`src/rtl/pulse_code_decoder.sv`:
```
// pulse_code_decoder
//   Samples a serial pulse line and decodes each high pulse into a symbol.
//   Pulses of at most DOT_MAX time units are symbol 0. Longer pulses are
//   symbol 1. A low gap of GAP_UNITS ends a code word, which is then written
//   to the code memory. A low gap of END_UNITS, or a full memory, ends the
//   message.
//
//   Optional build macro PULSE_GLITCH_FILTER_EN adds a glitch filter. With
//   it, a new level on the synchronised line is accepted only after FILT_CLKS
//   consecutive samples at that level.
//
// Ports
//   clk       system clock
//   rst       asynchronous reset, active-low
//   start     begin capture (ignored while busy)
//   sig_in    asynchronous pulse line
//   wr_en     one-cycle write strobe into the code memory
//   wr_addr   write address (holds its value between writes)
//   wr_data   {symbol count, code bits}, valid while wr_en=1
//   busy      capture in progress
//   done_fin  message complete (level)
//   err       sticky: a word carried more than CODE_W symbols
module pulse_code_decoder #(
  parameter int CODE_W    = 8,
  parameter int LEN_W     = 4,
  parameter int ADDR_W    = 5,
  parameter int TICK_DIV  = 1000,
  parameter int DOT_MAX   = 2,
  parameter int GAP_UNITS = 3,
  parameter int END_UNITS = 7,
  parameter int FILT_CLKS = 16
) (
  input  logic                    clk,
  input  logic                    rst,
  input  logic                    start,
  input  logic                    sig_in,
  output logic                    wr_en,
  output logic [ADDR_W-1:0]       wr_addr,
  output logic [LEN_W+CODE_W-1:0] wr_data,
  output logic                    busy,
  output logic                    done_fin,
  output logic                    err
);

  localparam int         TICK_W   = (TICK_DIV > 1) ? $clog2(TICK_DIV) : 1;
  localparam logic [3:0] UNIT_MAX = 4'd15;

  if ((2 ** LEN_W) <= CODE_W) begin : g_bad_len_w
    $error("LEN_W too small to count CODE_W symbols");
  end
  if (END_UNITS <= GAP_UNITS) begin : g_bad_end_units
    $error("END_UNITS must exceed GAP_UNITS");
  end
  if (FILT_CLKS < 1) begin : g_bad_filt_clks
    $error("FILT_CLKS must be at least 1");
  end

  function automatic logic [3:0] sat_inc(input logic [3:0] u);
    return (u == UNIT_MAX) ? u : u + 4'd1;
  endfunction

  typedef enum logic [2:0] {
    IDLE,
    ARM,
    HIGH,
    LOW,
    STORE,
    GAP,
    FIN
  } state_t;

  state_t              state;
  logic                sig_p0;
  logic                sig_p1;
  logic                lvl;
  logic                lvl_p2;
  logic                rise;
  logic                fall;
  logic [TICK_W-1:0]   tick;
  logic [3:0]          units;
  logic                tick_wrap;
  logic [3:0]          units_eff;
  logic                sym;
  logic [ADDR_W-1:0]   addr;
  logic [CODE_W-1:0]   code;
  logic [LEN_W-1:0]    len;

  // ---- stage p0/p1: two-flop synchroniser ----
  always_ff @(posedge clk or negedge rst) begin
    if (!rst) begin
      sig_p0 <= 1'b0;
      sig_p1 <= 1'b0;
    end else begin
      sig_p0 <= sig_in;
      sig_p1 <= sig_p0;
    end
  end

`ifdef PULSE_GLITCH_FILTER_EN
  localparam int FILT_W = $clog2(FILT_CLKS + 1);
  logic [FILT_W-1:0] filt_cnt;
  logic              filt_lvl;

  // ---- filter stage: the accepted level follows only a stable input ----
  always_ff @(posedge clk or negedge rst) begin
    if (!rst) begin
      filt_cnt <= '0;
      filt_lvl <= 1'b0;
    end else if (sig_p1 == filt_lvl) begin
      filt_cnt <= '0;
    end else if (filt_cnt == FILT_W'(FILT_CLKS - 1)) begin
      filt_lvl <= sig_p1;
      filt_cnt <= '0;
    end else begin
      filt_cnt <= filt_cnt + FILT_W'(1);
    end
  end

  assign lvl = filt_lvl;
`else
  assign lvl = sig_p1;
`endif

  // ---- stage p2: edge detection ----
  always_ff @(posedge clk or negedge rst) begin
    if (!rst) lvl_p2 <= 1'b0;
    else      lvl_p2 <= lvl;
  end

  assign rise = lvl & ~lvl_p2;
  assign fall = ~lvl & lvl_p2;

  // units_eff includes a wrap landing on this cycle. A pulse of N*TICK_DIV
  // clocks therefore measures exactly N units when its closing edge arrives.
  assign tick_wrap = (tick == TICK_W'(TICK_DIV - 1));
  assign units_eff = tick_wrap ? sat_inc(units) : units;
  assign sym       = (units_eff > 4'(DOT_MAX));

  // ---- timing: tick and unit counters, restarted on every edge ----
  always_ff @(posedge clk or negedge rst) begin
    if (!rst) begin
      tick  <= '0;
      units <= '0;
    end else if (rise | fall) begin
      tick  <= '0;
      units <= '0;
    end else if (tick_wrap) begin
      tick  <= '0;
      units <= units_eff;
    end else begin
      tick  <= tick + TICK_W'(1);
    end
  end

  // ---- control: capture state machine with registered outputs ----
  always_ff @(posedge clk or negedge rst) begin
    if (!rst) begin
      state    <= IDLE;
      addr     <= '0;
      code     <= '0;
      len      <= '0;
      err      <= 1'b0;
      wr_en    <= 1'b0;
      wr_addr  <= '0;
      wr_data  <= '0;
      busy     <= 1'b0;
      done_fin <= 1'b0;
    end else begin
      wr_en <= 1'b0;
      case (state)
        IDLE, FIN: begin
          if (start) begin
            addr     <= '0;
            code     <= '0;
            len      <= '0;
            err      <= 1'b0;
            done_fin <= 1'b0;
            busy     <= 1'b1;
            state    <= ARM;
          end
        end
        ARM: begin
          if (rise) state <= HIGH;
        end
        HIGH: begin
          if (fall) begin
            if (len < LEN_W'(CODE_W)) begin
              code <= {code[CODE_W-2:0], sym};
              len  <= len + LEN_W'(1);
            end else begin
              err  <= 1'b1;
            end
            state <= LOW;
          end
        end
        LOW: begin
          // A new pulse arriving on the threshold cycle keeps the word open.
          if (rise) begin
            state <= HIGH;
          end else if (units_eff >= 4'(GAP_UNITS)) begin
            wr_en   <= 1'b1;
            wr_addr <= addr;
            wr_data <= {len, code};
            state   <= STORE;
          end
        end
        STORE: begin
          code <= '0;
          len  <= '0;
          if (addr == {ADDR_W{1'b1}}) begin
            busy     <= 1'b0;
            done_fin <= 1'b1;
            state    <= FIN;
          end else begin
            addr  <= addr + ADDR_W'(1);
            // A pulse starting right on the store cycle opens the next word.
            state <= rise ? HIGH : GAP;
          end
        end
        GAP: begin
          if (rise) begin
            state <= HIGH;
          end else if (units_eff >= 4'(END_UNITS)) begin
            busy     <= 1'b0;
            done_fin <= 1'b1;
            state    <= FIN;
          end
        end
        default: state <= IDLE;
      endcase
    end
  end

endmodule

```
`config.mk`:
```
export PLATFORM = asap7
export DESIGN_NAME = pulse_code_decoder
export DESIGN_NICKNAME = d
export VERILOG_FILES = /design/src/rtl/pulse_code_decoder.sv
export SDC_FILE = /design/constraint.sdc
export NUM_CORES = 1
export LEC_CHECK = 0
export BUFFER_PORTS_ARGS = -buffer_cell BUFx2_ASAP7_75t_R
export CAP_MARGIN = 20
export CELL_PAD_IN_SITES_DETAIL_PLACEMENT = 1
export CELL_PAD_IN_SITES_GLOBAL_PLACEMENT = 1
export CORE_ASPECT_RATIO = 0.6
export CORE_MARGIN = 1.5
export CORE_UTILIZATION = 39
export CORNER = WC
export CTS_CLUSTER_SIZE = 10
export DETAILED_ROUTE_END_ITERATION = 10
export PLACE_DENSITY = 0.68
export SETUP_SLACK_MARGIN = 30.0
export SYNTH_ARGS = -nofsm -noshare
export SYNTH_HDL_FRONTEND = slang
export SYNTH_SLANG_ARGS = --single-unit
export TNS_END_PERCENT = 100
```
`constraint.sdc`:
```
# times in ps, capacitances in fF
create_clock -name clk -period 590 [get_ports clk]
set_input_delay 29.5 -clock clk [delete_from_list [all_inputs] [get_ports clk]]
set_output_delay 29.5 -clock clk [all_outputs]
set_load 0.5 [all_outputs]
```
# Yosys cells after proc, flatten, opt, wreduce, memory -nomap -nowiden
# Cells that the tools add are included.
# classes
n_lt_le_gt_ge,4
n_mul,0
div,0
reduce_logical,13
bitwise_logic,6
muxes,43
add_sub_neg,4
eq_ne,20
shifts,0
# ops
op,count
4-bit 2-to-1 mux,7
3-bit 2-to-1 mux,9
8-bit 2-to-1 mux,3
8-bit case mux with 3 select lines,1
10-bit 2-to-1 mux,2
"2-bit != test, second input constant",9
3-bit case mux with 6 select lines,1
1-bit 2-to-1 mux,13
4-bit case mux with 3 select lines,1
"10-bit by 1-bit adder with 10-bit output, second input constant",1
"10-bit equality test, second input constant",1
5-bit 2-to-1 mux,2
5-bit case mux with 2 select lines,1
5-bit AND reduction,2
"3-bit equality test, second input constant",3
"4-bit by 1-bit adder with 4-bit output, second input constant",2
4-bit AND reduction,2
"3-bit by 2-bit equality test with 1-bit output, second input constant",2
"3-bit != test, second input constant",2
1-bit case mux with 3 select lines,2
3-bit AND reduction,2
2-bit nonzero test,3
3-bit nonzero test,2
"5-bit by 1-bit adder with 5-bit output, second input constant",1
13 further kinds,16
# totals
reg_bits,58
latch_bits,0
rom_bits,0
mem_bits_rw,0
inputBits,4
out_inout_bits,21
mem_count,0

# Logic depth before layout (Yosys ltp)
# Gate-level depths: netlist of run 1.
# depth
depth_word,7
ltp_mapped,8

# Worst setup path before layout of run 1
# No wires, ideal clock.
# synth_timing
path_type,register to register
start,register tick[0]
end,register wr_data[11]
setup_time_ps,34.0
n_path_buf,2
setup_slack_ps,152.1
path_stages_with_launch,7
t_arrival_ps,403.9
cell_sequence,DFFASRHQNx1 OR3x2 OR5x1 AOI211x1 BUFx6f BUFx12f OA21x2
# synth_via
elab_chain_len,4
# synth_lines
element,line,source
from (decl),79,logic [TICK_W-1:0] tick;
from (signal assigned),151,tick <= tick + TICK_W'(1);
10-bit equality test,135,assign tick_wrap = (tick == TICK_W'(TICK_DIV - 1));
4-bit 2-to-1 mux,136,assign units_eff = tick_wrap ? sat_inc(units) : units;
4-bit by 2-bit greater-or-equal comparator with 1-bit output,200,end else if (units_eff >= 4'(GAP_UNITS)) begin
3-bit AND reduction (no line),n/a,
to (signal assigned),203,"wr_data <= {len, code};"
to (decl),39,"output logic [LEN_W+CODE_W-1:0] wr_data,"
# No other way between the ends.
# A chain may end at the register's enable or synchronous reset.

# Worst setup path after layout of run 1
# layout_timing
start,register tick[0]
end,register wr_addr[3]
# layout_via
elab_chain_len,4
# layout_lines
element,line,source
10-bit equality test,135,
4-bit 2-to-1 mux,136,
4-bit by 2-bit greater-or-equal comparator with 1-bit output,200,
3-bit AND reduction (no line),n/a,
to (signal assigned),202,wr_addr <= addr;
to (decl),38,"output logic [ADDR_W-1:0] wr_addr,"
# No other way between the ends.

==> summary.txt, run 1 <==
Die Height - 11.1 um
boundary pin count - 25
minimum clock period - 508 ps
initial DRC count - 83
CP peak stage delay - 118 ps
Via density - 6.47
share of cells above drive strength 1 - 31.9%
worst-path cell chain - OR3x2, OR5x1, AOI211x1, BUFx3, OA21x2
area of the core - 106 um^2
WP buf/inv - 1
R2R cell count - 5
max_cap viols - 0
PwrDens - 5130 nW/um^2
first-pass GRT wire length - 1250 um
vias post-DR - 2769
largest net degree at the start of global routing - 41
Root Buffer - BUFx4
Worst-Skew Late Latency - 90 ps
Initial Util - 40.6%
num rows - 29
IO buf count - 24
Lkg Pwr - 0.491 uW
worst-margin pin slew - 162 ps
Remaining DRCs - 0
sequential fraction of the synthesis area - 51.0%
Detailed Routing Iterations Pass 1 - 4
status - completed
Setup CP Type - flop to flop
crit end category - flop
Synth area leaders - DFFASRHQNx1 51%, OA21x2 6.6%, NAND2x1 6.3%, INVx1 3.8%, OAI22x1 2.7%
mapped cell area - 43.1 um^2
post-synth top area cell - DFFASRHQNx1
CP max-delay cell - DFFASRHQNx1
Hold Crit Class - primary input to asynchronous set/reset pin
Rel. slew slack - 49.4%
Final Cycle Share - 86.1%
Post-DRT Antenna Nets - 0
most common flop cell mapped by yosys - DFFASRHQNx1
Critical Path RT - 650 ps
fillers - 688
most frequent cells in the layout - 58 x DFFASRHQNx1, 58 x TIEHIx1, 37 x INVx1
area grow syn2layout - 15.6%
final setup violation count - 0
gr ovfl total - 0
Synth cell types - 38
Yosys reg bits - 58
Crit Path Max Fanout - 35
width of the die - 16.6 um
Synth Area per Inst - 0.156 um^2
Final Util - 47.0%
Hold Vio Cnt, Final - 0
final wirelength - 762 um
Ys Warns - 1
setup repair bufs after CTS - 0
Sink Count - 58
Bufs on Longest Clock Path - 2
CTS Hold Bufs - 6
GRT Util Overall - 5.31%
clk slew on worst S/H paths - 30 ps
antenna diode count - 0
worst r2r src - tick[0]
RSZ-0062 raised after global routing - false
CTS HTree Levels - 3
Synth async-reset ratio - 100%
top-area cell type share of the netlist area - 51.0%
worst reg-to-reg setup slack - 82 ps
Die ar. - 185 um^2
Max Slew Vio Count - 0
vias in the first global route - 2528
Worst VDD drop - 0.00153 V
Setup crit start - tick[0]
CP top delay family - simple AND/OR/NAND/NOR gates
Layout Skew - 6.13 ps
reg-to-reg endpoint - wr_addr[3]
DP Wirelength - 535 um
Cells after Synth - 276
Worst EP arrival - 568 ps
CTS Buf Count - 9
TNS Setup - 0 ps
fmax - 1970 MHz
fin nets - 369
gpl congestion - 0.516
routed len/inst - 1.78 um
Worst setup SP type - flop
TritonCTS clock tree - built
## cells by family (layout without fill, tap and decap cells)
logic type	count (synthesis)	after routing	synth area share [%]
AND/OR/NAND/NOR	89	89	19.3
AO/OA/AOI/OAI	71	71	19.3
flip-flops	58	58	51.0
buffers and inverters	51	88	8.08
XOR/XNOR	6	6	2.23
other	1	58	0.101
## metrics by stage
step | instances | worst slack (ps) | hold WS, ps | total power [uW] | instance area (um^2)
5_1_grt | 428 | 63.8 | 12.1 | 267 | 49.8
4_1_cts | 428 | 82.6 | 13.5 | 258 | 49.8
6_report | 428 | 82.3 | 15.9 | 256 | 49.8
3_5_place_dp | 406 | 86.2 | 36.8 | 185 | 47.6
2_1_floorplan | 333 | 152 | 1.25 | 175 | 45.6
3_3_place_gp | 406 | 93.2 | 36.3 | 184 | 47.6
## tightest hold or removal path: cells and delay by family
| family | cells | cell delay (ps) |
|---|---|---|
| buffers and inverters | 4 | 124 |
## where the power goes
part           switching [uW]  internal (uW)  total, uW
combinational            51.3           42.6       94.2
sequential               15.2           73.9       89.2
clock                    32.0           40.1       72.2
## sequential cells by signal, indices dropped and copies added, names as in the netlist
register / count
wr_data: 12
tick: 10
code: 8
addr: 5
wr_addr: 5
len: 4
units: 4
state: 3
busy: 1
done_fin: 1
err: 1
lvl: 1
lvl_p2: 1
sig_p0: 1
wr_en: 1
## worst max path at each step
stage,end,slack (ps),depth (start not counted)
6_report,wr_addr[3],82,5
5_1_grt,wr_addr[0],64,5
4_1_cts,wr_addr[3],83,5
3_5_place_dp,wr_addr[0],86,5
3_3_place_gp,wr_addr[3],93,5
2_1_floorplan,wr_data[11],152,6
## cell type report
class,count,area [um^2],area share [%]
Clock buffer,15,1.69,3.39
Tap cell,58,1.69,3.39
Timing Repair Buffer,34,2.58,5.18
Inverter,38,1.68,3.36
Multi-Input combinational cell,166,17.6,35.3
Clock inverter,1,0.0729,0.146
Sequential cell,58,22.0,44.1
Tie cell,58,2.54,5.09
## routing by layer
metal	vias up	wire, um	global-route usage (%)
M1	1046	-	-
M2	1589	360	13.7
M3	115	312	8.43
M4	19	68	2.52
M5	0	19	1.53
M6	0	0	0
M7	-	0	0
## cell usage after synthesis, drive strengths merged, types with 8 or more instances
cell type,count
NAND2,31
AND3,10
INV,38
OAI22,8
NOR2,8
OR2,9
OA21,28
DFFASRHQN,58
BUF,13
AND2,11
Power figures use the tool's default switching activity.
==> run 2, diff against run 1 <==
- PLACE_DENSITY: 0.68 -> 0.7
- clock period: 590 -> 460 ps (I/O delays scaled with it)
==> run 2 against run 1 <==
Effect of this change:
- clock-buffer cell count down 1
- die area did not move
- sequential cell count stayed put
- combinational power rose by 55%
- design area up 5.6%
- critical path depth rose by 1
- largest cell class unchanged
- core utilization increased by 2.6 points
- clock skew is 0.095 ps lower
- cell count is 6.5% higher
- critical path type unchanged
==> summary.txt, run 2 (same netlist as run 1, synthesis figures left out) <==
Final Worst Setup Slack - 38.4 ps (-43.9 ps)
CTS Buf Count - 9 (unchanged)
worst reg-to-reg setup slack - 38 ps (-44 ps)
TritonCTS clock tree - built
num rows - 29 (unchanged)
fillers - 713 (+3.6%)
Detailed Routing Iterations Pass 1 - 3 (-1)
final wirelength - 843 um (+11%)
minimum clock period - 422 ps (-86.1 ps)
clk slew on worst S/H paths - 30 ps (about the same)
gr ovfl total - 0 (unchanged)
final setup violation count - 0 (unchanged)
TNS Setup - 0 ps (unchanged)
fin nets - 397 (+7.6%)
most frequent cells in the layout - 58 x DFFASRHQNx1, 58 x TIEHIx1, 51 x BUFx2
Die ar. - 185 um^2 (unchanged)
Root Buffer - BUFx4
DP Wirelength - 558 um (+4.4%)
largest net degree at the start of global routing - 43 (+4.9%)
GRT Util Overall - 5.88% (+0.57 points)
width of the die - 16.6 um (unchanged)
Bufs on Longest Clock Path - 2 (unchanged)
worst-path cell chain - OR3x1, OR5x1, AOI211x1, BUFx6f, BUFx4, OA21x2
CP peak stage delay - 99 ps (-19 ps)
area of the core - 106 um^2 (unchanged)
Worst VDD drop - 0.00248 V (+63%)
post-place setup slack - 9.14 ps (-77.0 ps)
worst-margin pin slew - 127 ps (-34.6 ps)
Crit Path Max Fanout - 4 (-89%)
antenna diode count - 0 (unchanged)
worst r2r src - tick[8]
biggest regs - wr_data (12), tick (10), code (8)
Max Slew Vio Count - 0 (unchanged)
Final Cycle Share - 91.7% (+5.6 points)
gpl congestion - 0.547 (+5.9%)
Via density - 6.43 (-0.58%)
vias in the first global route - 2719 (+7.6%)
Sink Count - 58 (unchanged)
Post-DRT Antenna Nets - 0 (unchanged)
first-pass GRT wire length - 1390 um (+10%)
CTS HTree Levels - 3 (unchanged)
Largest Register - wr_data
Initial Util - 40.6% (unchanged)
multi-input logic area - 17.6 um^2 (+0.17%)
Setup CP Type - flop to flop
area grow syn2layout - 22.0%
Critical Path RT - 520 ps (-131 ps)
Lkg Pwr - 0.562 uW (+14%)
Die Height - 11.1 um (unchanged)
Remaining DRCs - 0 (unchanged)
R2R cell count - 6 (+1)
reg-to-reg endpoint - wr_data[5]
PwrDens - 6720 nW/um^2 (+31%)
Tot Pwr - 354 uW (+38%)
Hold Vio Cnt, Final - 0 (unchanged)
fmax - 2370 MHz (+20%)
IO buf count - 24 (unchanged)
routed len/inst - 1.85 um (+3.8%)
status - completed
Worst setup SP type - flop
Rel. slew slack - 60.2% (+11 points)
crit end category - flop
boundary pin count - 25 (unchanged)
register area - 22.0 um^2 (unchanged)
Hold Crit Class - primary input to asynchronous set/reset pin
max reg flops - 12 (unchanged)
Worst EP arrival - 481 ps (-87 ps)
Layout Skew - 6.04 ps (-0.0950 ps)
CP max-delay cell - DFFASRHQNx1
initial DRC count - 60 (-28%)
RSZ-0062 raised after global routing - true
max_cap viols - 0 (unchanged)
Worst-Skew Late Latency - 90 ps (about the same)
share of cells above drive strength 1 - 37.2% (+5.3 points)
vias post-DR - 2933 (+5.9%)
## run 2: changes by cell type in the layout (fill, tap and decap cells not counted), moves of 2 or more
cell,change
BUFx3,+2
INVx4,+2
BUFx10,+3
BUFx6f,+4
BUFx2,+17
## run 2: worst max-delay path: cells and delay by family (launching register included)
kind,cells,cell delay [ps]
flip-flops,1,99
buffers and inverters,2,78
AND/OR/NAND/NOR,2,149
AO/OA/AOI/OAI,2,64
## run 2: metal layers
metal | wire length [um] | GRT usage, %
M7 | 0 | 0
M6 | 0 | 0
M5 | 15 | 1.44
M4 | 72 | 2.55
M3 | 356 | 9.48
M2 | 400 | 15.5
## run 2: report_power, final
group          leakage (uW)  switching (uW)  total (uW)  internal [uW]
logic                 0.414            78.4         146           67.5
clock network        0.0347            43.4         101           57.7
registers             0.113            11.5         106           94.7
## run 2: worst max path at each step
| stage | to | from | slack, ps |
|---|---|---|---|
| after floorplan | wr_data[11] | tick[0] | 29 |
| after global placement | code[1] | state[1] | 16 |
| after detailed placement | code[4] | state[1] | 9 |
| after CTS | addr[1] | state[1] | 31 |
| after global routing | wr_data[5] | tick[8] | 26 |
| final | wr_data[5] | tick[8] | 38 |
## run 2: repair_timing
item                       CTS  global route
hold endpoints to repair    43             0
setup buffers                7             3
hold buffers                 6             0
setup endpoints to repair   29            20
gates cloned                 3             0
pin swaps                    4             3
## run 2: layout make-up
cell class              instances  area share (%)
clock buffers                  14            3.38
clock inverters                 2           0.332
inverters                      38            3.19
multi-input cells             166            33.5
flip-flops and latches         58            41.8
well taps                      58            3.21
tie cells                      58            4.82
repair buffers                 62            9.78
## run 2: per-stage QoR
step	hold slack, ps	utilization (%)	instance area [um^2]	cells
final	7.07	49.6	52.6	456
after global routing	3.85	49.6	52.6	456
after CTS	6.38	49.3	52.3	453
after detailed placement	30.2	45.9	48.7	421
after global placement	30.2	45.9	48.7	421
after floorplan	-5.25	-	45.6	333
==> run 3, diff against run 2 <==
- ABC_AREA: default -> 1
- PLACE_DENSITY: 0.7 -> 0.71
==> run 3 against run 2 <==
Effect of this change:
- the run now ends with negative hold slack unresolved
- via count rose by 6.7%
- sequential power fell by 5%
- worst setup slack got worse by 33 ps
- area after synthesis rose by 3.9%
- register-to-register slack got worse by 33 ps
- critical endpoint is now wr_data[2]
- largest cell class unchanged
==> summary.txt, run 3 <==
internal power - 200 uW (-8.9%)
CTS HTree Levels - 3 (unchanged)
max_cap viols - 0 (unchanged)
Bufs on Longest Clock Path - 2 (unchanged)
Worst VDD drop - 0.00196 V (-21%)
final wirelength - 848 um (+0.59%)
crit end category - flop
TritonCTS clock tree - built
Rel. slew slack - 60.5% (+0.27 points)
area grow syn2layout - 27.8%
Layout Skew - 6.46 ps (+0.417 ps)
most frequent cell after synthesis - INVx1
Final Instance Area - 57.3 um^2 (+8.9%)
Gate power share - 41.6% (+0.2 points)
Die ar. - 190 um^2 (+3.0%)
IO buf count - 24 (unchanged)
RSZ-0062 raised after global routing - true
worst-margin pin slew - 126 ps (-0.871 ps)
most common flop cell mapped by yosys - DFFASRHQNx1
CTS Buf Count - 9 (unchanged)
Setup CP Type - flop to flop
switching share of power - 39.5% (+1.8 points)
Final Cycle Share - 98.8% (+7.1 points)
Final Worst Setup Slack - 5.66 ps (-32.7 ps)
Die Height - 11.3 um (+1.4%)
clock share of power - 28.1% (-0.5 points)
Worst EP arrival - 516 ps (+35 ps)
num rows - 30 (+3.4%)
largest net degree at the start of global routing - 40 (-7.0%)
Lkg Pwr - 0.630 uW (+12%)
initial DRC count - 46 (-23%)
R2R cell count - 12 (+6)
max reg flops - 12 (unchanged)
Hold Crit Class - primary input to asynchronous set/reset pin
Detailed Routing Iterations Pass 1 - 2 (-1)
antenna diode count - 0 (unchanged)
Sink Count - 58 (unchanged)
Synth async-reset ratio - 100% (unchanged)
first-pass GRT wire length - 1370 um (-1.2%)
Ys Warns - 1 (unchanged)
post-place setup slack - 4.98 ps (-4.16 ps)
fin cells - 522 (+14%)
routed len/inst - 1.62 um (-12%)
Cells after Synth - 314 (+14%)
minimum clock period - 454 ps (+32.7 ps)
most frequent cells after synthesis - 62 x INVx1, 58 x DFFASRHQNx1, 48 x NOR2x1
fin nets - 461 (+16%)
mapped cell area - 44.8 um^2 (+3.9%)
gpl congestion - 0.530 (-3.1%)
clk slew on worst S/H paths - 30 ps (about the same)
vias in the first global route - 2880 (+5.9%)
width of the die - 16.8 um (+1.6%)
Remaining DRCs - 0 (unchanged)
gr ovfl total - 0 (unchanged)
final setup violation count - 0 (unchanged)
Synth Area per Inst - 0.143 um^2 (-8.7%)
post-synth top area cell - DFFASRHQNx1
biggest regs - wr_data (12), tick (10), code (8)
sequential fraction of the synthesis area - 49.1% (-1.9 points)
Crit Path Max Fanout - 10 (+6)
most frequent cells in the layout - 67 x BUFx2, 58 x DFFASRHQNx1, 58 x TIEHIx1
Yosys reg bits - 58 (unchanged)
Hold Vio Cnt, Final - 3 (+3)
fmax - 2200 MHz (-7.2%)
Root Buffer - BUFx4
Placed Area - 52.3 um^2 (+7.4%)
status - complete, but fails checks
sequential group share of total power - 30.3% (+0.3 points)
Post-Place Cells - 474 (+13%)
PwrDens - 5800 nW/um^2 (-14%)
Synth cell types - 34 (-11%)
Via density - 5.99 (-6.8%)
Post-DRT Antenna Nets - 0 (unchanged)
Critical Path RT - 522 ps (+2 ps)
WHS - -2.31 ps (-9.39 ps)
Max Slew Vio Count - 0 (unchanged)
Synth area leaders - DFFASRHQNx1 49%, NOR2x1 9.4%, INVx1 6.1%, NAND2x1 3.7%, AOI21x1 3.4%
vias post-DR - 3129 (+6.7%)
boundary pin count - 25 (unchanged)
share of cells above drive strength 1 - 35.3% (-1.9 points)
NetSw - 131 uW (-1.5%)
DP Wirelength - 626 um (+12%)
violated checks - negative hold slack
GRT Util Overall - 5.61% (-0.27 points)
commonest non-fill, non-tap cell in the layout - BUFx2
Worst-Skew Late Latency - 90 ps (about the same)
top-area cell type share of the netlist area - 49.1% (-1.9 points)
area of the core - 112 um^2 (+5.5%)
Largest Register - wr_data
Initial Util - 40.0% (-0.61 points)
Worst setup SP type - flop
==> run 3: cell types whose count changed after synthesis, moves of 12 or more <==
cell | before | now
AO21x2 | 0 | 12
NOR2x1 | 8 | 48
OA21x2 | 28 | 8
NAND2x1 | 31 | 19
INVx1 | 37 | 62
==> run 3: layer usage <==
metal	wire length (um)	global-route usage, %	part of all wire (%)	vias to the layer above
M7	0	0	0	-
M2	396	14.1	47	1796
M3	376	9.78	44	101
M5	17	1.42	2.0	0
M1	-	-	-	1210
M4	59	2.23	7.0	22
M6	0	0	0	0
==> run 3: power by group through the flow <==
stage          clock network (uW)  logic [uW]  registers, uW
2_1_floorplan                   0         103            103
3_3_place_gp                    0         126            103
3_5_place_dp                    0         127            103
4_1_cts                      95.5         133            101
5_1_grt                      99.3         146            102
6_report                     93.3         138            101
==> run 3: cell type report <==
class,instances,area [um^2]
Tap cell,60,1.75
Tie cell,58,2.54
Multi-Input combinational cell,180,19.3
Inverter,68,3.25
Clock buffer,13,1.55
Sequential cell,58,22.0
Clock inverter,3,0.248
Fill cell,786,54.7
Timing Repair Buffer,82,6.68
==> run 3: timing repair <==
action                                  4_1_cts  5_1_grt
endpoints found under the setup margin       36       39
pin swaps                                     7       12
hold buffers                                  6        0
setup buffers                                11       14
cloned                                        0        1
endpoints found under the hold margin        40        0
==> run 3: final timing paths <==
check | startpoint | slack [ps] | to
max in group asynchronous | rst | 408 | units[0]
min reg2reg | sig_p0 | 69 | lvl
min | rst | -2 | addr[2]
min in group clk | start | 3 | busy
max reg2reg | tick[1] | 6 | wr_data[2]
max | tick[1] | 6 | wr_data[2]
==> run 3: cells by family after synthesis <==
| kind of cell | share of synthesized area, % |
|---|---|
| AO/OA/AOI/OAI | 19.9 |
| flip-flops | 49.1 |
| XOR/XNOR | 0.358 |
| other | 0.0976 |
| buffers and inverters | 9.04 |
| AND/OR/NAND/NOR | 21.5 |
==> run 3: critical path: stages, from the launching register on <==
cell and delay [ps]:
DFFASRHQNx1 110, NOR2x2 29, INVx4 16, NOR2x2 23, BUFx3 36, NAND2x1 21, OAI21x1 24, NAND2x1 22
NAND2x2 24, NAND2x2 28, BUFx6f 42, NOR2x1 19, AO21x1 26
==> run 3: per-stage QoR <==
step	setup TNS, ps	hold WS (ps)	util (%)	total power (uW)
final	0	-2.31	51.2	332
after global routing	-281	0.0572	51.2	347
after CTS	0	0.511	49.8	329
after detailed placement	0	30.1	46.7	230
after global placement	0	29.9	46.7	229
after floorplan	-40.8	-5.25	-	206
